This design was run with a modified .lib file in place of the original IHP SG13G2 PDK's. Gate delays, capacitances and power were changed (see the excerpt below), so these are not the results of the original IHP SG13G2. The PDK's .lef, .gds and wire RC files are unchanged.

`config.mk`:
```
export PLATFORM = ihp-sg13g2
export DESIGN_NAME = memory_controller
export DESIGN_NICKNAME = d
export VERILOG_FILES = /design/src/rtl/memory_interface_pkg.sv /design/src/rtl/memory_controller.sv
export SDC_FILE = /design/constraint.sdc
export NUM_CORES = 1
export LEC_CHECK = 0
export ABC_AREA = 1
export BUFFER_PORTS_ARGS = -buffer_cell sg13g2_buf_2
export CORE_MARGIN = 22
export CORE_UTILIZATION = 25
export DETAILED_ROUTE_END_ITERATION = 8
export GPL_ROUTABILITY_DRIVEN = 1
export LIB_FILES = /design/modified/sg13g2_stdcell_typ_1p20V_25C.lib
export PLACE_DENSITY = 0.55
export SYNTH_ARGS = -nofsm -noshare
export SYNTH_HDL_FRONTEND = slang
export SYNTH_SLANG_ARGS = --single-unit
```
`constraint.sdc`:
```
create_clock -name clock -period 3 [get_ports clock]
set_clock_uncertainty 0.05 [all_clocks]
set_input_delay 0 -clock clock [delete_from_list [all_inputs] [get_ports clock]]
set_output_delay 0 -clock clock [all_outputs]
set_load 0.005 [all_outputs]
```
`src/rtl/memory_interface_pkg.sv`:
```
`default_nettype none
// ============================================================================
// Package  : memory_interface_pkg
// Summary  : Shared request-field layout, block geometry and controller state
//            encoding for the cache <-> memory controller interface.
// Revision : 1.0 - initial release
// ============================================================================
package memory_interface_pkg;

  // Request layout at the default 16-bit address width: {write, data, address}
  localparam int REQUEST_WRITE_BIT   = 24;
  localparam int REQUEST_DATA_MSB    = 23;
  localparam int REQUEST_DATA_LSB    = 16;
  localparam int REQUEST_ADDRESS_MSB = 15;
  localparam int REQUEST_ADDRESS_LSB = 0;

  // A returned block is two bytes: even address in the low byte
  localparam int BLOCK_BYTES = 2;

  // Controller state encoding
  localparam int STATE_WIDTH = 3;
  localparam logic [STATE_WIDTH-1:0] ST_IDLE    = 3'd0;
  localparam logic [STATE_WIDTH-1:0] ST_WRITE   = 3'd1;
  localparam logic [STATE_WIDTH-1:0] ST_READ_LO = 3'd2;
  localparam logic [STATE_WIDTH-1:0] ST_WAIT_LO = 3'd3;
  localparam logic [STATE_WIDTH-1:0] ST_READ_HI = 3'd4;
  localparam logic [STATE_WIDTH-1:0] ST_WAIT_HI = 3'd5;
  localparam logic [STATE_WIDTH-1:0] ST_RESPOND = 3'd6;

  typedef enum logic [STATE_WIDTH-1:0] {
    IDLE    = ST_IDLE,
    WRITE   = ST_WRITE,
    READ_LO = ST_READ_LO,
    WAIT_LO = ST_WAIT_LO,
    READ_HI = ST_READ_HI,
    WAIT_HI = ST_WAIT_HI,
    RESPOND = ST_RESPOND
  } state_t;

endpackage
`default_nettype wire

```
`src/rtl/memory_controller.sv`:
```
`default_nettype none
// ============================================================================
// Module   : memory_controller
// Summary  : Serves cache block requests from a byte-wide synchronous SRAM.
//            Writes are write-through followed by a readback of the block.
// Revision : 1.0 - initial release
// ============================================================================
module memory_controller
  import memory_interface_pkg::*;
  #(
    parameter int ADDRESS_WIDTH = 16,
    parameter int READ_LATENCY  = 1
  ) (
    input  logic                       clock,
    input  logic                       reset,
    input  logic [ADDRESS_WIDTH+8:0]   memory_request,
    input  logic                       memory_request_ready,
    output logic [8*BLOCK_BYTES-1:0]   memory_response,
    output logic                       memory_response_ready,
    output logic                       memory_busy,
    output logic [ADDRESS_WIDTH-1:0]   sram_address,
    output logic                       sram_enable,
    output logic                       sram_write_enable,
    output logic [7:0]                 sram_write_data,
    input  logic [7:0]                 sram_read_data
  );

  // Field positions track ADDRESS_WIDTH by shifting the default layout
  localparam int c_addr_shift = ADDRESS_WIDTH - (REQUEST_ADDRESS_MSB - REQUEST_ADDRESS_LSB + 1);
  localparam int c_write_bit  = REQUEST_WRITE_BIT + c_addr_shift;
  localparam int c_data_msb   = REQUEST_DATA_MSB + c_addr_shift;
  localparam int c_data_lsb   = REQUEST_DATA_LSB + c_addr_shift;
  localparam logic [2:0] c_latency = 3'(READ_LATENCY);

  state_t                      r_state,            w_next_state;
  logic [ADDRESS_WIDTH-1:0]    r_address,          w_next_address;
  logic [7:0]                  r_data,             w_next_data;
  logic [2:0]                  r_count,            w_next_count;
  logic [8*BLOCK_BYTES-1:0]    r_response,         w_next_response;
  logic                        r_response_ready,   w_next_response_ready;
  logic                        r_busy,             w_next_busy;
  logic [ADDRESS_WIDTH-1:0]    r_sram_address,     w_next_sram_address;
  logic                        r_sram_enable,      w_next_sram_enable;
  logic                        r_sram_write_enable, w_next_sram_write_enable;
  logic [7:0]                  r_sram_write_data,  w_next_sram_write_data;

  // Next state plus the registered outputs that belong to the state being entered
  always_comb begin
    w_next_state             = r_state;
    w_next_address           = r_address;
    w_next_data              = r_data;
    w_next_count             = r_count;
    w_next_response          = r_response;
    w_next_response_ready    = 1'b0;
    w_next_busy              = 1'b0;
    w_next_sram_address      = r_sram_address;
    w_next_sram_enable       = 1'b0;
    w_next_sram_write_enable = 1'b0;
    w_next_sram_write_data   = r_sram_write_data;

    case (r_state)
      IDLE: begin
        if (memory_request_ready) begin
          w_next_address = memory_request[ADDRESS_WIDTH-1:0];
          w_next_data    = memory_request[c_data_msb:c_data_lsb];
          w_next_state   = memory_request[c_write_bit] ? WRITE : READ_LO;
        end
      end
      WRITE:   w_next_state = READ_LO;
      READ_LO: begin
        w_next_state = WAIT_LO;
        w_next_count = c_latency;
      end
      WAIT_LO: begin
        // Capture on the cycle the counter steps down to zero
        w_next_count = r_count - 3'd1;
        if (r_count == 3'd1) begin
          w_next_response[7:0] = sram_read_data;
          w_next_state         = READ_HI;
        end
      end
      READ_HI: begin
        w_next_state = WAIT_HI;
        w_next_count = c_latency;
      end
      WAIT_HI: begin
        w_next_count = r_count - 3'd1;
        if (r_count == 3'd1) begin
          w_next_response[15:8] = sram_read_data;
          w_next_state          = RESPOND;
        end
      end
      RESPOND: begin
        if (!memory_request_ready) begin
          w_next_response = '0;
          w_next_state    = IDLE;
        end
      end
      default: w_next_state = IDLE;
    endcase

    case (w_next_state)
      WRITE: begin
        w_next_sram_enable       = 1'b1;
        w_next_sram_write_enable = 1'b1;
        w_next_sram_address      = w_next_address;
        w_next_sram_write_data   = w_next_data;
      end
      READ_LO: begin
        w_next_sram_enable  = 1'b1;
        w_next_sram_address = {w_next_address[ADDRESS_WIDTH-1:1], 1'b0};
      end
      READ_HI: begin
        w_next_sram_enable  = 1'b1;
        w_next_sram_address = {w_next_address[ADDRESS_WIDTH-1:1], 1'b1};
      end
      RESPOND: w_next_response_ready = 1'b1;
      default: ;
    endcase

    w_next_busy = (w_next_state != IDLE);
  end

  // State and output registers; reset abandons any access in flight
  always_ff @(posedge clock) begin
    if (reset) begin
      r_state             <= IDLE;
      r_address           <= '0;
      r_data              <= '0;
      r_count             <= '0;
      r_response          <= '0;
      r_response_ready    <= 1'b0;
      r_busy              <= 1'b0;
      r_sram_address      <= '0;
      r_sram_enable       <= 1'b0;
      r_sram_write_enable <= 1'b0;
      r_sram_write_data   <= '0;
    end else begin
      r_state             <= w_next_state;
      r_address           <= w_next_address;
      r_data              <= w_next_data;
      r_count             <= w_next_count;
      r_response          <= w_next_response;
      r_response_ready    <= w_next_response_ready;
      r_busy              <= w_next_busy;
      r_sram_address      <= w_next_sram_address;
      r_sram_enable       <= w_next_sram_enable;
      r_sram_write_enable <= w_next_sram_write_enable;
      r_sram_write_data   <= w_next_sram_write_data;
    end
  end

  assign memory_response       = r_response;
  assign memory_response_ready = r_response_ready;
  assign memory_busy           = r_busy;
  assign sram_address          = r_sram_address;
  assign sram_enable           = r_sram_enable;
  assign sram_write_enable     = r_sram_write_enable;
  assign sram_write_data       = r_sram_write_data;

endmodule
`default_nettype wire
```
`ihp-sg13g2_excerpts/config.mk`:
```
# Some lines of ihp-sg13g2/config.mk
# A value set with ?= is a default, which the design's own settings replace.
export DONT_USE_CELLS += \
sg13g2_lgcp_1 \
sg13g2_sighold \
sg13g2_slgcp_1 \
sg13g2_dfrbp_2
export IO_PLACER_V ?= Metal2
export IO_PLACER_H ?= Metal3
export CORE_MARGIN ?= 17.5
export PLACE_DENSITY ?= 0.65
export MIN_ROUTING_LAYER    ?= Metal2
export MAX_ROUTING_LAYER    ?= Metal5
```
`ihp-sg13g2_excerpts/tech.lef`:
```
# Some lines of ihp-sg13g2/lef/sg13g2_tech.lef
LAYER Metal2
  TYPE ROUTING ;
  DIRECTION VERTICAL ;
  PITCH 0.48 ;
  WIDTH 0.20 ;
END Metal2
LAYER Metal3
  TYPE ROUTING ;
  DIRECTION HORIZONTAL ;
  PITCH 0.42 ;
  WIDTH 0.20 ;
END Metal3
LAYER Metal4
  TYPE ROUTING ;
  DIRECTION VERTICAL ;
  PITCH 0.48 ;
  WIDTH 0.20 ;
END Metal4
LAYER Metal5
  TYPE ROUTING ;
  DIRECTION HORIZONTAL ;
  PITCH 0.42 ;
  WIDTH 0.20 ;
END Metal5
# Some lines of ihp-sg13g2/lef/sg13g2_stdcell.lef
SITE CoreSite
  CLASS CORE ;
  SIZE 0.48 BY 3.78 ;
END CoreSite
```
`ihp-sg13g2_excerpts/setRC.tcl`:
```
# Some lines of ihp-sg13g2/setRC.tcl
# Resistance in kohm and capacitance in pF, per um of wire. Final timing uses extracted values instead.
set_layer_rc -layer Metal2 -resistance 2.53519E-03 -capacitance 1.69121E-04
set_layer_rc -layer Metal3 -resistance 1.54329E-03 -capacitance 1.82832E-04
set_layer_rc -layer Metal4 -resistance 6.31424E-04 -capacitance 1.66454E-04
set_layer_rc -layer Metal5 -resistance 6.84051E-04 -capacitance 8.57431E-05
set_wire_rc -signal -resistance 2.07259E-03 -capacitance 1.73072E-04
set_wire_rc -clock -resistance 2.48603E-03 -capacitance 1.44812E-04
```
`ihp-sg13g2_excerpts/modified/cells.lib`:
```
/* Modified .lib (not the original IHP SG13G2 values) */
/* Excerpt of the modified library that the flow read. Cells: for some kinds of gate, the type with
   the most instances after synthesis. It also covers part of the worst setup path after layout.
   Delay tables are given for some arcs of that path, cut to the rows and columns near its slews and
   loads. The other tables are samples, cut to their first index points. Everything else is left
   out. */
/* /design/modified/sg13g2_stdcell_typ_1p20V_25C.lib (modified) */
library (sg13g2_stdcell_typ_1p20V_25C) {
  delay_model : table_lookup;
  capacitive_load_unit (1,pf);
  leakage_power_unit : "1pW";
  time_unit : "1ns";
  voltage_unit : "1V";
  input_threshold_pct_fall : 50;
  input_threshold_pct_rise : 50;
  nom_voltage : 1.2;
  output_threshold_pct_fall : 50;
  output_threshold_pct_rise : 50;
  slew_lower_threshold_pct_fall : 20;
  slew_lower_threshold_pct_rise : 20;
  slew_upper_threshold_pct_fall : 80;
  slew_upper_threshold_pct_rise : 80;
  power_lut_template (POWER_7x7ds1) {
    variable_1 : input_transition_time;
    variable_2 : total_output_net_capacitance;
  }
  lu_table_template (TIMING_DELAY_7x7ds1) {
    variable_1 : input_net_transition;
    variable_2 : total_output_net_capacitance;
  }
  power_lut_template (passive_POWER_7x1ds1) {
    variable_1 : input_transition_time;
  }
  cell (sg13g2_a21oi_1) {
    area : 9.072;
    cell_leakage_power : 157.978;
    pin (Y) {
      direction : "output";
      function : "!((A1*A2)+B1)";
      internal_power () {
        related_pin : "B1";
        rise_power (POWER_7x7ds1) {
          index_1 ("0.0186, 0.0966, 0.174");
          index_2 ("0.001, 0.0234, 0.039");
          values ( \
            "0.00180792, 0.00216864, 0.00213536", \
            "0.00176, 0.00196801, 0.00200673", \
            "0.00188415, 0.00190629, 0.00195426" \
          );
        }
      }
    }
    pin (A1) {
      direction : "input";
      capacitance : 0.00337559;
    }
    pin (A2) {
      direction : "input";
      capacitance : 0.00341543;
    }
    pin (B1) {
      direction : "input";
      capacitance : 0.00322368;
    }
  }
  cell (sg13g2_a21oi_2) {
    area : 14.5152;
    pin (Y) {
      direction : "output";
      function : "!((A1*A2)+B1)";
      timing () {
        related_pin : "A1";
        timing_sense : negative_unate;
        timing_type : combinational;
        cell_rise (TIMING_DELAY_7x7ds1) {
          index_1 ("0.0186, 0.0966");
          index_2 ("0.001, 0.0468, 0.078");
          values ( \
            "0.0439699, 0.183876, 0.277072", \
            "0.0693168, 0.21722, 0.31089" \
          );
        }
      }
    }
    pin (A1) {
      direction : "input";
      capacitance : 0.0065106;
    }
    pin (A2) {
      direction : "input";
      capacitance : 0.00680991;
    }
    pin (B1) {
      direction : "input";
      capacitance : 0.00631692;
    }
  }
  cell (sg13g2_and3_1) {
    area : 12.7008;
    cell_leakage_power : 212.66;
    pin (X) {
      direction : "output";
      function : "(A*B*C)";
      timing () {
        related_pin : "A";
        timing_sense : positive_unate;
        timing_type : combinational;
        cell_rise (TIMING_DELAY_7x7ds1) {
          index_1 ("0.0186, 0.0966, 0.174");
          index_2 ("0.001, 0.0234, 0.039");
          values ( \
            "0.0988904, 0.182059, 0.230418", \
            "0.13387, 0.2176, 0.266276", \
            "0.159334, 0.244752, 0.293453" \
          );
        }
      }
    }
    pin (A) {
      direction : "input";
      capacitance : 0.00289072;
    }
    pin (B) {
      direction : "input";
      capacitance : 0.00286643;
    }
    pin (C) {
      direction : "input";
      capacitance : 0.00287563;
    }
  }
  cell (sg13g2_buf_1) {
    area : 7.2576;
    cell_leakage_power : 153.341;
    pin (X) {
      direction : "output";
      function : "A";
      timing () {
        related_pin : "A";
        timing_sense : positive_unate;
        timing_type : combinational;
        cell_fall (TIMING_DELAY_7x7ds1) {
          index_1 ("0.0186, 0.0966, 0.174, 0.3294, 0.6408");
          index_2 ("0.0234, 0.039, 0.0648, 0.108");
          values ( \
            "0.144574, 0.191317, 0.268225, 0.396836", \
            "0.190462, 0.237294, 0.314264, 0.44289", \
            "0.219042, 0.266019, 0.343194, 0.471768", \
            "0.260749, 0.3076, 0.38486, 0.513477", \
            "0.317944, 0.364842, 0.441919, 0.570087" \
          );
        }
      }
    }
    pin (A) {
      direction : "input";
      capacitance : 0.00208232;
    }
  }
  cell (sg13g2_dfrbpq_1) {
    area : 48.9888;
    cell_leakage_power : 541.147;
    pin (Q) {
      direction : "output";
      function : "IQ";
      timing () {
        related_pin : "CLK";
        timing_sense : non_unate;
        timing_type : rising_edge;
        cell_rise (TIMING_DELAY_7x7ds1) {
          index_1 ("0.0186, 0.0966");
          index_2 ("0.0234, 0.039, 0.0648");
          values ( \
            "0.358921, 0.429093, 0.545522", \
            "0.420717, 0.491077, 0.606927" \
          );
        }
      }
    }
    pin (CLK) {
      direction : "input";
      capacitance : 0.00318513;
      internal_power () {
        rise_power (passive_POWER_7x1ds1) {
          index_1 ("0.0186, 0.0966, 0.174");
          values ( \
            "0.0127038, 0.0122596, 0.0122899" \
          );
        }
      }
    }
    pin (D) {
      direction : "input";
      capacitance : 0.00163256;
    }
    pin (RESET_B) {
      direction : "input";
      capacitance : 0.00584966;
    }
    ff (IQ,IQN) {
      clear : "RESET_B'";
      clocked_on : "CLK";
      next_state : "D";
    }
  }
  cell (sg13g2_inv_1) {
    area : 5.4432;
    cell_leakage_power : 58.593;
    pin (Y) {
      direction : "output";
      function : "!(A)";
    }
    pin (A) {
      direction : "input";
      capacitance : 0.00312552;
    }
  }
  cell (sg13g2_inv_2) {
    area : 7.2576;
    pin (Y) {
      direction : "output";
      function : "!(A)";
      timing () {
        related_pin : "A";
        timing_sense : negative_unate;
        timing_type : combinational;
        cell_fall (TIMING_DELAY_7x7ds1) {
          index_1 ("0.0186, 0.0966, 0.174, 0.3294");
          index_2 ("0.001, 0.0468");
          values ( \
            "0.0264733, 0.10965", \
            "0.0523537, 0.179391", \
            "0.0657322, 0.231321", \
            "0.0825172, 0.30887" \
          );
        }
      }
    }
    pin (A) {
      direction : "input";
      capacitance : 0.00618562;
    }
  }
  cell (sg13g2_mux2_1) {
    area : 18.144;
    cell_leakage_power : 182.291;
    pin (X) {
      direction : "output";
      function : "(!S*A0)+(S*A1)";
      timing () {
        related_pin : "A0";
        timing_sense : positive_unate;
        timing_type : combinational;
        cell_rise (TIMING_DELAY_7x7ds1) {
          index_1 ("0.0186, 0.0966, 0.174");
          index_2 ("0.001, 0.0234");
          values ( \
            "0.143083, 0.270982", \
            "0.207401, 0.335903", \
            "0.251169, 0.381288" \
          );
        }
      }
    }
    pin (A0) {
      direction : "input";
      capacitance : 0.00311422;
    }
    pin (A1) {
      direction : "input";
      capacitance : 0.00323076;
    }
    pin (S) {
      direction : "input";
      capacitance : 0.00565635;
    }
  }
  cell (sg13g2_nand2_1) {
    area : 7.2576;
    cell_leakage_power : 124.306;
    pin (Y) {
      direction : "output";
      function : "!(A*B)";
      timing () {
        related_pin : "B";
        timing_sense : negative_unate;
        timing_type : combinational;
        cell_fall (TIMING_DELAY_7x7ds1) {
          index_1 ("0.174, 0.3294, 0.6408");
          index_2 ("0.001, 0.0234");
          values ( \
            "0.10208, 0.270975", \
            "0.12742, 0.341669", \
            "0.16108, 0.451667" \
          );
        }
      }
    }
    pin (A) {
      direction : "input";
      capacitance : 0.00354969;
    }
    pin (B) {
      direction : "input";
      capacitance : 0.00366309;
    }
  }
  cell (sg13g2_nor2_1) {
    area : 7.2576;
    cell_leakage_power : 121.898;
    pin (Y) {
      direction : "output";
      function : "!(A+B)";
    }
    pin (A) {
      direction : "input";
      capacitance : 0.00334475;
    }
    pin (B) {
      direction : "input";
      capacitance : 0.00321097;
    }
  }
  cell (sg13g2_nor2_2) {
    area : 10.8864;
    pin (Y) {
      direction : "output";
      function : "!(A+B)";
      timing () {
        related_pin : "B";
        timing_sense : negative_unate;
        timing_type : combinational;
        cell_rise (TIMING_DELAY_7x7ds1) {
          index_1 ("0.0186, 0.0966");
          index_2 ("0.0234, 0.039");
          values ( \
            "0.168839, 0.246457", \
            "0.226511, 0.305872" \
          );
        }
      }
    }
    pin (A) {
      direction : "input";
      capacitance : 0.00638365;
    }
    pin (B) {
      direction : "input";
      capacitance : 0.00616475;
    }
  }
  cell (sg13g2_o21ai_1) {
    area : 9.072;
    cell_leakage_power : 96.2464;
    pin (Y) {
      direction : "output";
      function : "!((A1+A2)*B1)";
      timing () {
        related_pin : "A1";
        timing_sense : negative_unate;
        timing_type : combinational;
        cell_rise (TIMING_DELAY_7x7ds1) {
          index_1 ("0.0186, 0.0966");
          index_2 ("0.001, 0.0234");
          values ( \
            "0.0848887, 0.284006", \
            "0.121092, 0.325161" \
          );
        }
      }
      internal_power () {
        related_pin : "B1";
        rise_power (POWER_7x7ds1) {
          index_1 ("0.0186, 0.0966, 0.174");
          index_2 ("0.001, 0.0234");
          values ( \
            "0.00110473, 0.00143974", \
            "0.00100468, 0.00128577", \
            "0.00110141, 0.00119141" \
          );
        }
      }
    }
    pin (A1) {
      direction : "input";
      capacitance : 0.00340527;
    }
    pin (A2) {
      direction : "input";
      capacitance : 0.00337401;
    }
    pin (B1) {
      direction : "input";
      capacitance : 0.00324173;
    }
  }
  cell (sg13g2_tiehi) {
    area : 7.2576;
    cell_leakage_power : 56.3241;
    pin (L_HI) {
      direction : "output";
      function : "1";
    }
  }
  cell (sg13g2_xnor2_1) {
    area : 14.5152;
    cell_leakage_power : 196.715;
    pin (Y) {
      direction : "output";
      function : "!(A^B)";
      timing () {
        related_pin : "A";
        timing_sense : non_unate;
        timing_type : combinational;
        cell_rise (TIMING_DELAY_7x7ds1) {
          index_1 ("0.0186, 0.0966, 0.174");
          index_2 ("0.001, 0.0234");
          values ( \
            "0.0565719, 0.193872", \
            "0.0852153, 0.227326", \
            "0.103009, 0.256222" \
          );
        }
      }
    }
    pin (A) {
      direction : "input";
      capacitance : 0.00556557;
    }
    pin (B) {
      direction : "input";
      capacitance : 0.00503743;
    }
  }
}
```
# results with the modified .lib
# Cells and area after synthesis, for the excerpt's cell types
synth_cell_usage:
  columns: ["cell", "n", "area_um2"]
  rows:
  - ["dfrbpq_1", 74, 3625.2]
  - ["nor2_1", 47, 341.1]
  - ["a21oi_1", 45, 408.2]
  - ["o21ai_1", 44, 399.2]
  - ["nand2_1", 35, 254.0]
  - ["inv_1", 28, 152.4]
  - ["a21oi_2", 21, 304.8]
  - ["inv_2", 13, 94.3]
  - ["buf_1", 9, 65.3]
  - ["and3_1", 4, 50.8]
  - ["nor2_2", 3, 32.7]
  - ["mux2_1", 1, 18.1]
  - ["xnor2_1", 1, 14.5]
  - ["tiehi", 1, 7.3]
  - ["other types (11)", 54, 571.5]
  - ["all cells", 380, 6339.4]

# Cell delays on the worst setup path of the routed design
# Extracted parasitics: loads include the wires, and delays are computed at the effective capacitance, not at the whole load.
layout_launch:
  kind: "flip-flop to flip-flop"
  launch_clk_at_ns: 0.3958
layout_arcs:
  columns: ["cell", "arc", "edges", "input_wire_delay_ns", "in_slew_ns", "fanout", "load_cap_pF", "arc_delay_ns"]
  rows:
  - ["dfrbpq_1", "CLK to Q", "rise to rise", 0.0000, 0.0388, 7, 0.0393, 0.4463]
  - ["nand2_2", "B to Y", "rise to fall", 0.0002, 0.2660, 1, 0.0088, 0.1467]
  - ["nor2_2", "B to Y", "fall to rise", 0.0001, 0.0940, 5, 0.0258, 0.2368]
  - ["nand2_1", "B to Y", "rise to fall", 0.0002, 0.2212, 3, 0.0157, 0.2295]
  - ["inv_2", "A to Y", "fall to rise", 0.0001, 0.1711, 3, 0.0225, 0.1470]
  - ["nor2_2", "A to Y", "rise to fall", 0.0004, 0.1209, 2, 0.0074, 0.1136]
  - ["buf_1", "A to X", "fall to fall", 0.0001, 0.0696, 8, 0.0502, 0.2537]
  - ["buf_1", "A to X", "fall to fall", 0.0012, 0.2140, 8, 0.0792, 0.3952]
  - ["a21oi_2", "A2 to Y", "fall to rise", 0.0017, 0.3326, 1, 0.0090, 0.1512]
  - ["inv_2", "A to Y", "rise to fall", 0.0001, 0.0969, 1, 0.0085, 0.0733]
  - ["a21oi_2", "A1 to Y", "fall to rise", 0.0001, 0.0482, 1, 0.0022, 0.0573]
layout_capture:
  arrival_ns: 2.6506
  t_required_ns: 3.1472
  setup_slack_ns: 0.4966

# results with the modified .lib
==> impl_results.md <==
* Cell count after placement at approximately 540
* Worst IR Drop VDD at between 5 and 6 mV
* Worst r2r dst: sram_address[13]$_SDFFE_PP0P_
* Maximum clock path buffer count at 2
* Seq/Total Area, Yosys at 0.572
* IO buf count at 79
* Post-route antenna net violation count at 0
* Die Ht at 203 µm
* Unrepaired setup endpoints after global routing: false
* Total number of clock tree sinks at 74
* Total CTS buffers at 17
* Gp weighted congestion at between 0.5 and 0.6
* Post-CTS setup buffers at 0
* Status: finished with violations
* Worst EP arrival at ~2.7 ns
* WL/cell at 22.3 µm
* Largest net degree at the start of global routing at 17
* Final setup viols at 0
* Crit-path cells: nand2_2, nor2_2, nand2_1, inv_2, nor2_2, buf_1, buf_1, a21oi_2, inv_2, a21oi_2
* CTS root buf: buf_8
* Leading cell type in the layout, fill and taps excluded: buf_2
* Via/cell ratio at slightly below 5
* Syn Area/Cell at about 17 µm²
* Max H-tree Level at 4
* CTS tree: done
* Hold Crit Class: input pin to flop
* Fillers at 1,612
* Mapped Cells at between 300 and 400
* Max Clk Rate at ~400 MHz
* Antenna violations before repair at 0
* I/O pin cnt at 80
* Core Rows at between 40 and 50
* Worst-path clk slew at around 0.040 ns
* Max-fanout violation count at 1
* PwrDens at 400 nW/µm²
* DRC viols at 0
* Startpoint types: flop
* MaxCap Viol Count at 0
* Final Instance Area at ~9000 µm²
* Total wire length at roughly 13,000 µm
* Num tapcells at 0
* Final period utilization at 0.834
* Endpoints failing hold at 0
* Total track usage at 0.0446
* Area grow syn2layout at 41.0%
* Die width at ~200 µm
* Hold endpoint: memory_response_ready$_SDFF_PP0_
* Largest cells by area after synthesis: dfrbpq_1 57%, a21oi_1 6.4%, o21ai_1 6.3%, nor2_1 5.4%, a21oi_2 4.8%
* Layout cell share with drive strength beyond 1 at 0.245
* CP delay by family, top: buffers and inverters
* Post-Layout Cell Count at between 500 and 600
* Fin. max-slew vios at 0
* Cell taking the most area after synthesis: dfrbpq_1
* Final min period at 2.50 ns
* First-pass GRT wire length at about 20,000 µm
* Reg2Reg Setup Slack at 0.50 ns
* Die area at between 40,000 and 50,000 µm²
* Core ar. at roughly 25,000 µm²
* Post-synthesis register bit count at 74
* Leakage at around 1000 nW
* Yosys top cell area share at 0.572
* Area of the multi-input gates at between 2000 and 2500 µm²
* Critical path's largest stage delay at approximately 0.45 ns
* Resized Gates After CTS at 0
* Violated checks: fanout limit
* Worst r2r src: r_state[1]$_SDFF_PP0_
* Starting DRT DRC Count at a little over 100
* Commonest non-fill, non-tap cells in the layout: 79 x buf_2, 74 x dfrbpq_1, 74 x tiehi, 47 x nor2_1, 45 x a21oi_1
* Post-Syn Area at about 6300 µm²
* Cell variety after synth at 25
* Via Count at about 2,900
* GRT overflow at 0
* Dpl cell area at 7560 µm²
* Hold Path Stages at 3
* Detail Placement HPWL at approximately 10,000 µm
* Kind of critical path: flop to flop
* Path depth of the worst reg2reg path at 10
* Critical Path RT at 3.15 ns
* WP buf/inv at 4
* Max-slew headroom at 0.822
* Worst Path Max Fanout at 8
* Flip-flop and latch area at 3630 µm²
* Clk Latency, worst-skew pair at 0.40 ns
* Nets at ~630
* Vias in the first global route at 3,132
* Setup TNS Final at 0 ns
* Slew @ Worst Pin at roughly 0.45 ns
* N_diodes at 0
* CP Capture Type: flop
* DRT Pass-1 Iters at 4
* Crit path max-delay cell type: dfrbpq_1
* Synth Warn # at 1
* Min-delay src: memory_request_ready
* Starting Density at 0.257
[kinds of logic after synthesis]
logic type | Yosys count | share of synthesized area
AND/OR/NAND/NOR | 126 | 0.161
buffers and inverters | 65 | 0.0821
AO/OA/AOI/OAI | 112 | 0.179
XOR/XNOR | 1 | 0.00229
multiplexers | 1 | 0.00286
other | 1 | 0.00114
flip-flops | 74 | 0.572
[report_power, final]
group          internal (W)  switching (W)
clock              0.000868       0.000341
sequential          0.00177      0.0000489
combinational      0.000217       0.000336
[state kept, by name, indices dropped and copies added (netlist names)]
name,flops
memory_busy,1
memory_response,16
memory_response_ready,1
r_address,16
r_count,3
r_data,8
r_state,3
sram_address,16
sram_enable,1
sram_write_data,8
sram_write_enable,1
[tightest hold or removal path, stage by stage]
cell and delay, ns:
buf_2 0.14, a22oi_1 0.19, nor2_1 0.11
[how the worst max path moves through the flow]
stage	slack, ns	to	from	depth (start not counted)
floorplan	1.05	sram_address[15]$_SDFFE_PP0P_	r_state[2]$_SDFF_PP0_	10
global placement	0.58	sram_address[14]$_SDFFE_PP0P_	r_state[1]$_SDFF_PP0_	10
detailed placement	0.51	sram_address[13]$_SDFFE_PP0P_	r_state[1]$_SDFF_PP0_	10
CTS	0.49	sram_address[6]$_SDFFE_PP0P_	r_state[1]$_SDFF_PP0_	10
global route	0.34	sram_address[6]$_SDFFE_PP0P_	r_state[1]$_SDFF_PP0_	10
finish	0.50	sram_address[13]$_SDFFE_PP0P_	r_state[1]$_SDFF_PP0_	10
[final cells by class]
cell class / count / share of cell area
multi-input combinational: 240 / 0.245
sequential: 74 / 0.406
timing repair buffer: 140 / 0.165
clock buffer: 23 / 0.0936
inverter: 44 / 0.0313
tie: 74 / 0.0601
[synthesized netlist by cell type]
master	count
a21oi_1	45
a21oi_2	21
a22oi_1	2
and2_1	2
and3_1	4
buf_1	9
buf_2	3
buf_4	5
buf_8	2
dfrbpq_1	74
dlygate4sd2_1	2
inv_1	28
inv_2	13
inv_4	3
mux2_1	1
nand2_1	35
nand2_2	3
nand2b_1	25
nand3_1	2
nor2_1	47
nor2_2	3
nor2b_1	5
o21ai_1	44
tiehi	1
xnor2_1	1
[metal layers]
| metal | wire, µm | share of wire | track usage |
|---|---|---|---|
| Metal2 | 6880 | 0.52 | 0.106 |
| Metal5 | 0 | 0 | 0 |
| Metal3 | 6170 | 0.47 | 0.0753 |
| Metal4 | 195 | 0.015 | 0.000426 |
[metrics by stage]
step	worst slack (ns)	util	hold WS, ns	total power [W]
floorplan	1.05	-	0.190	0.00220
global placement	0.577	0.307	0.214	0.00237
detailed placement	0.511	0.307	0.218	0.00238
CTS	0.493	0.363	0.0790	0.00362
global route	0.336	0.363	0.0973	0.00373
finish	0.497	0.363	0.0651	0.00358
[what timing repair did]
item                                    in CTS  in global routing
hold endpoints to repair                    62                  0
endpoints found under the setup margin       0                  0
hold buffers                                33                  0
No activity file was read; power rests on OpenSTA's default activity.
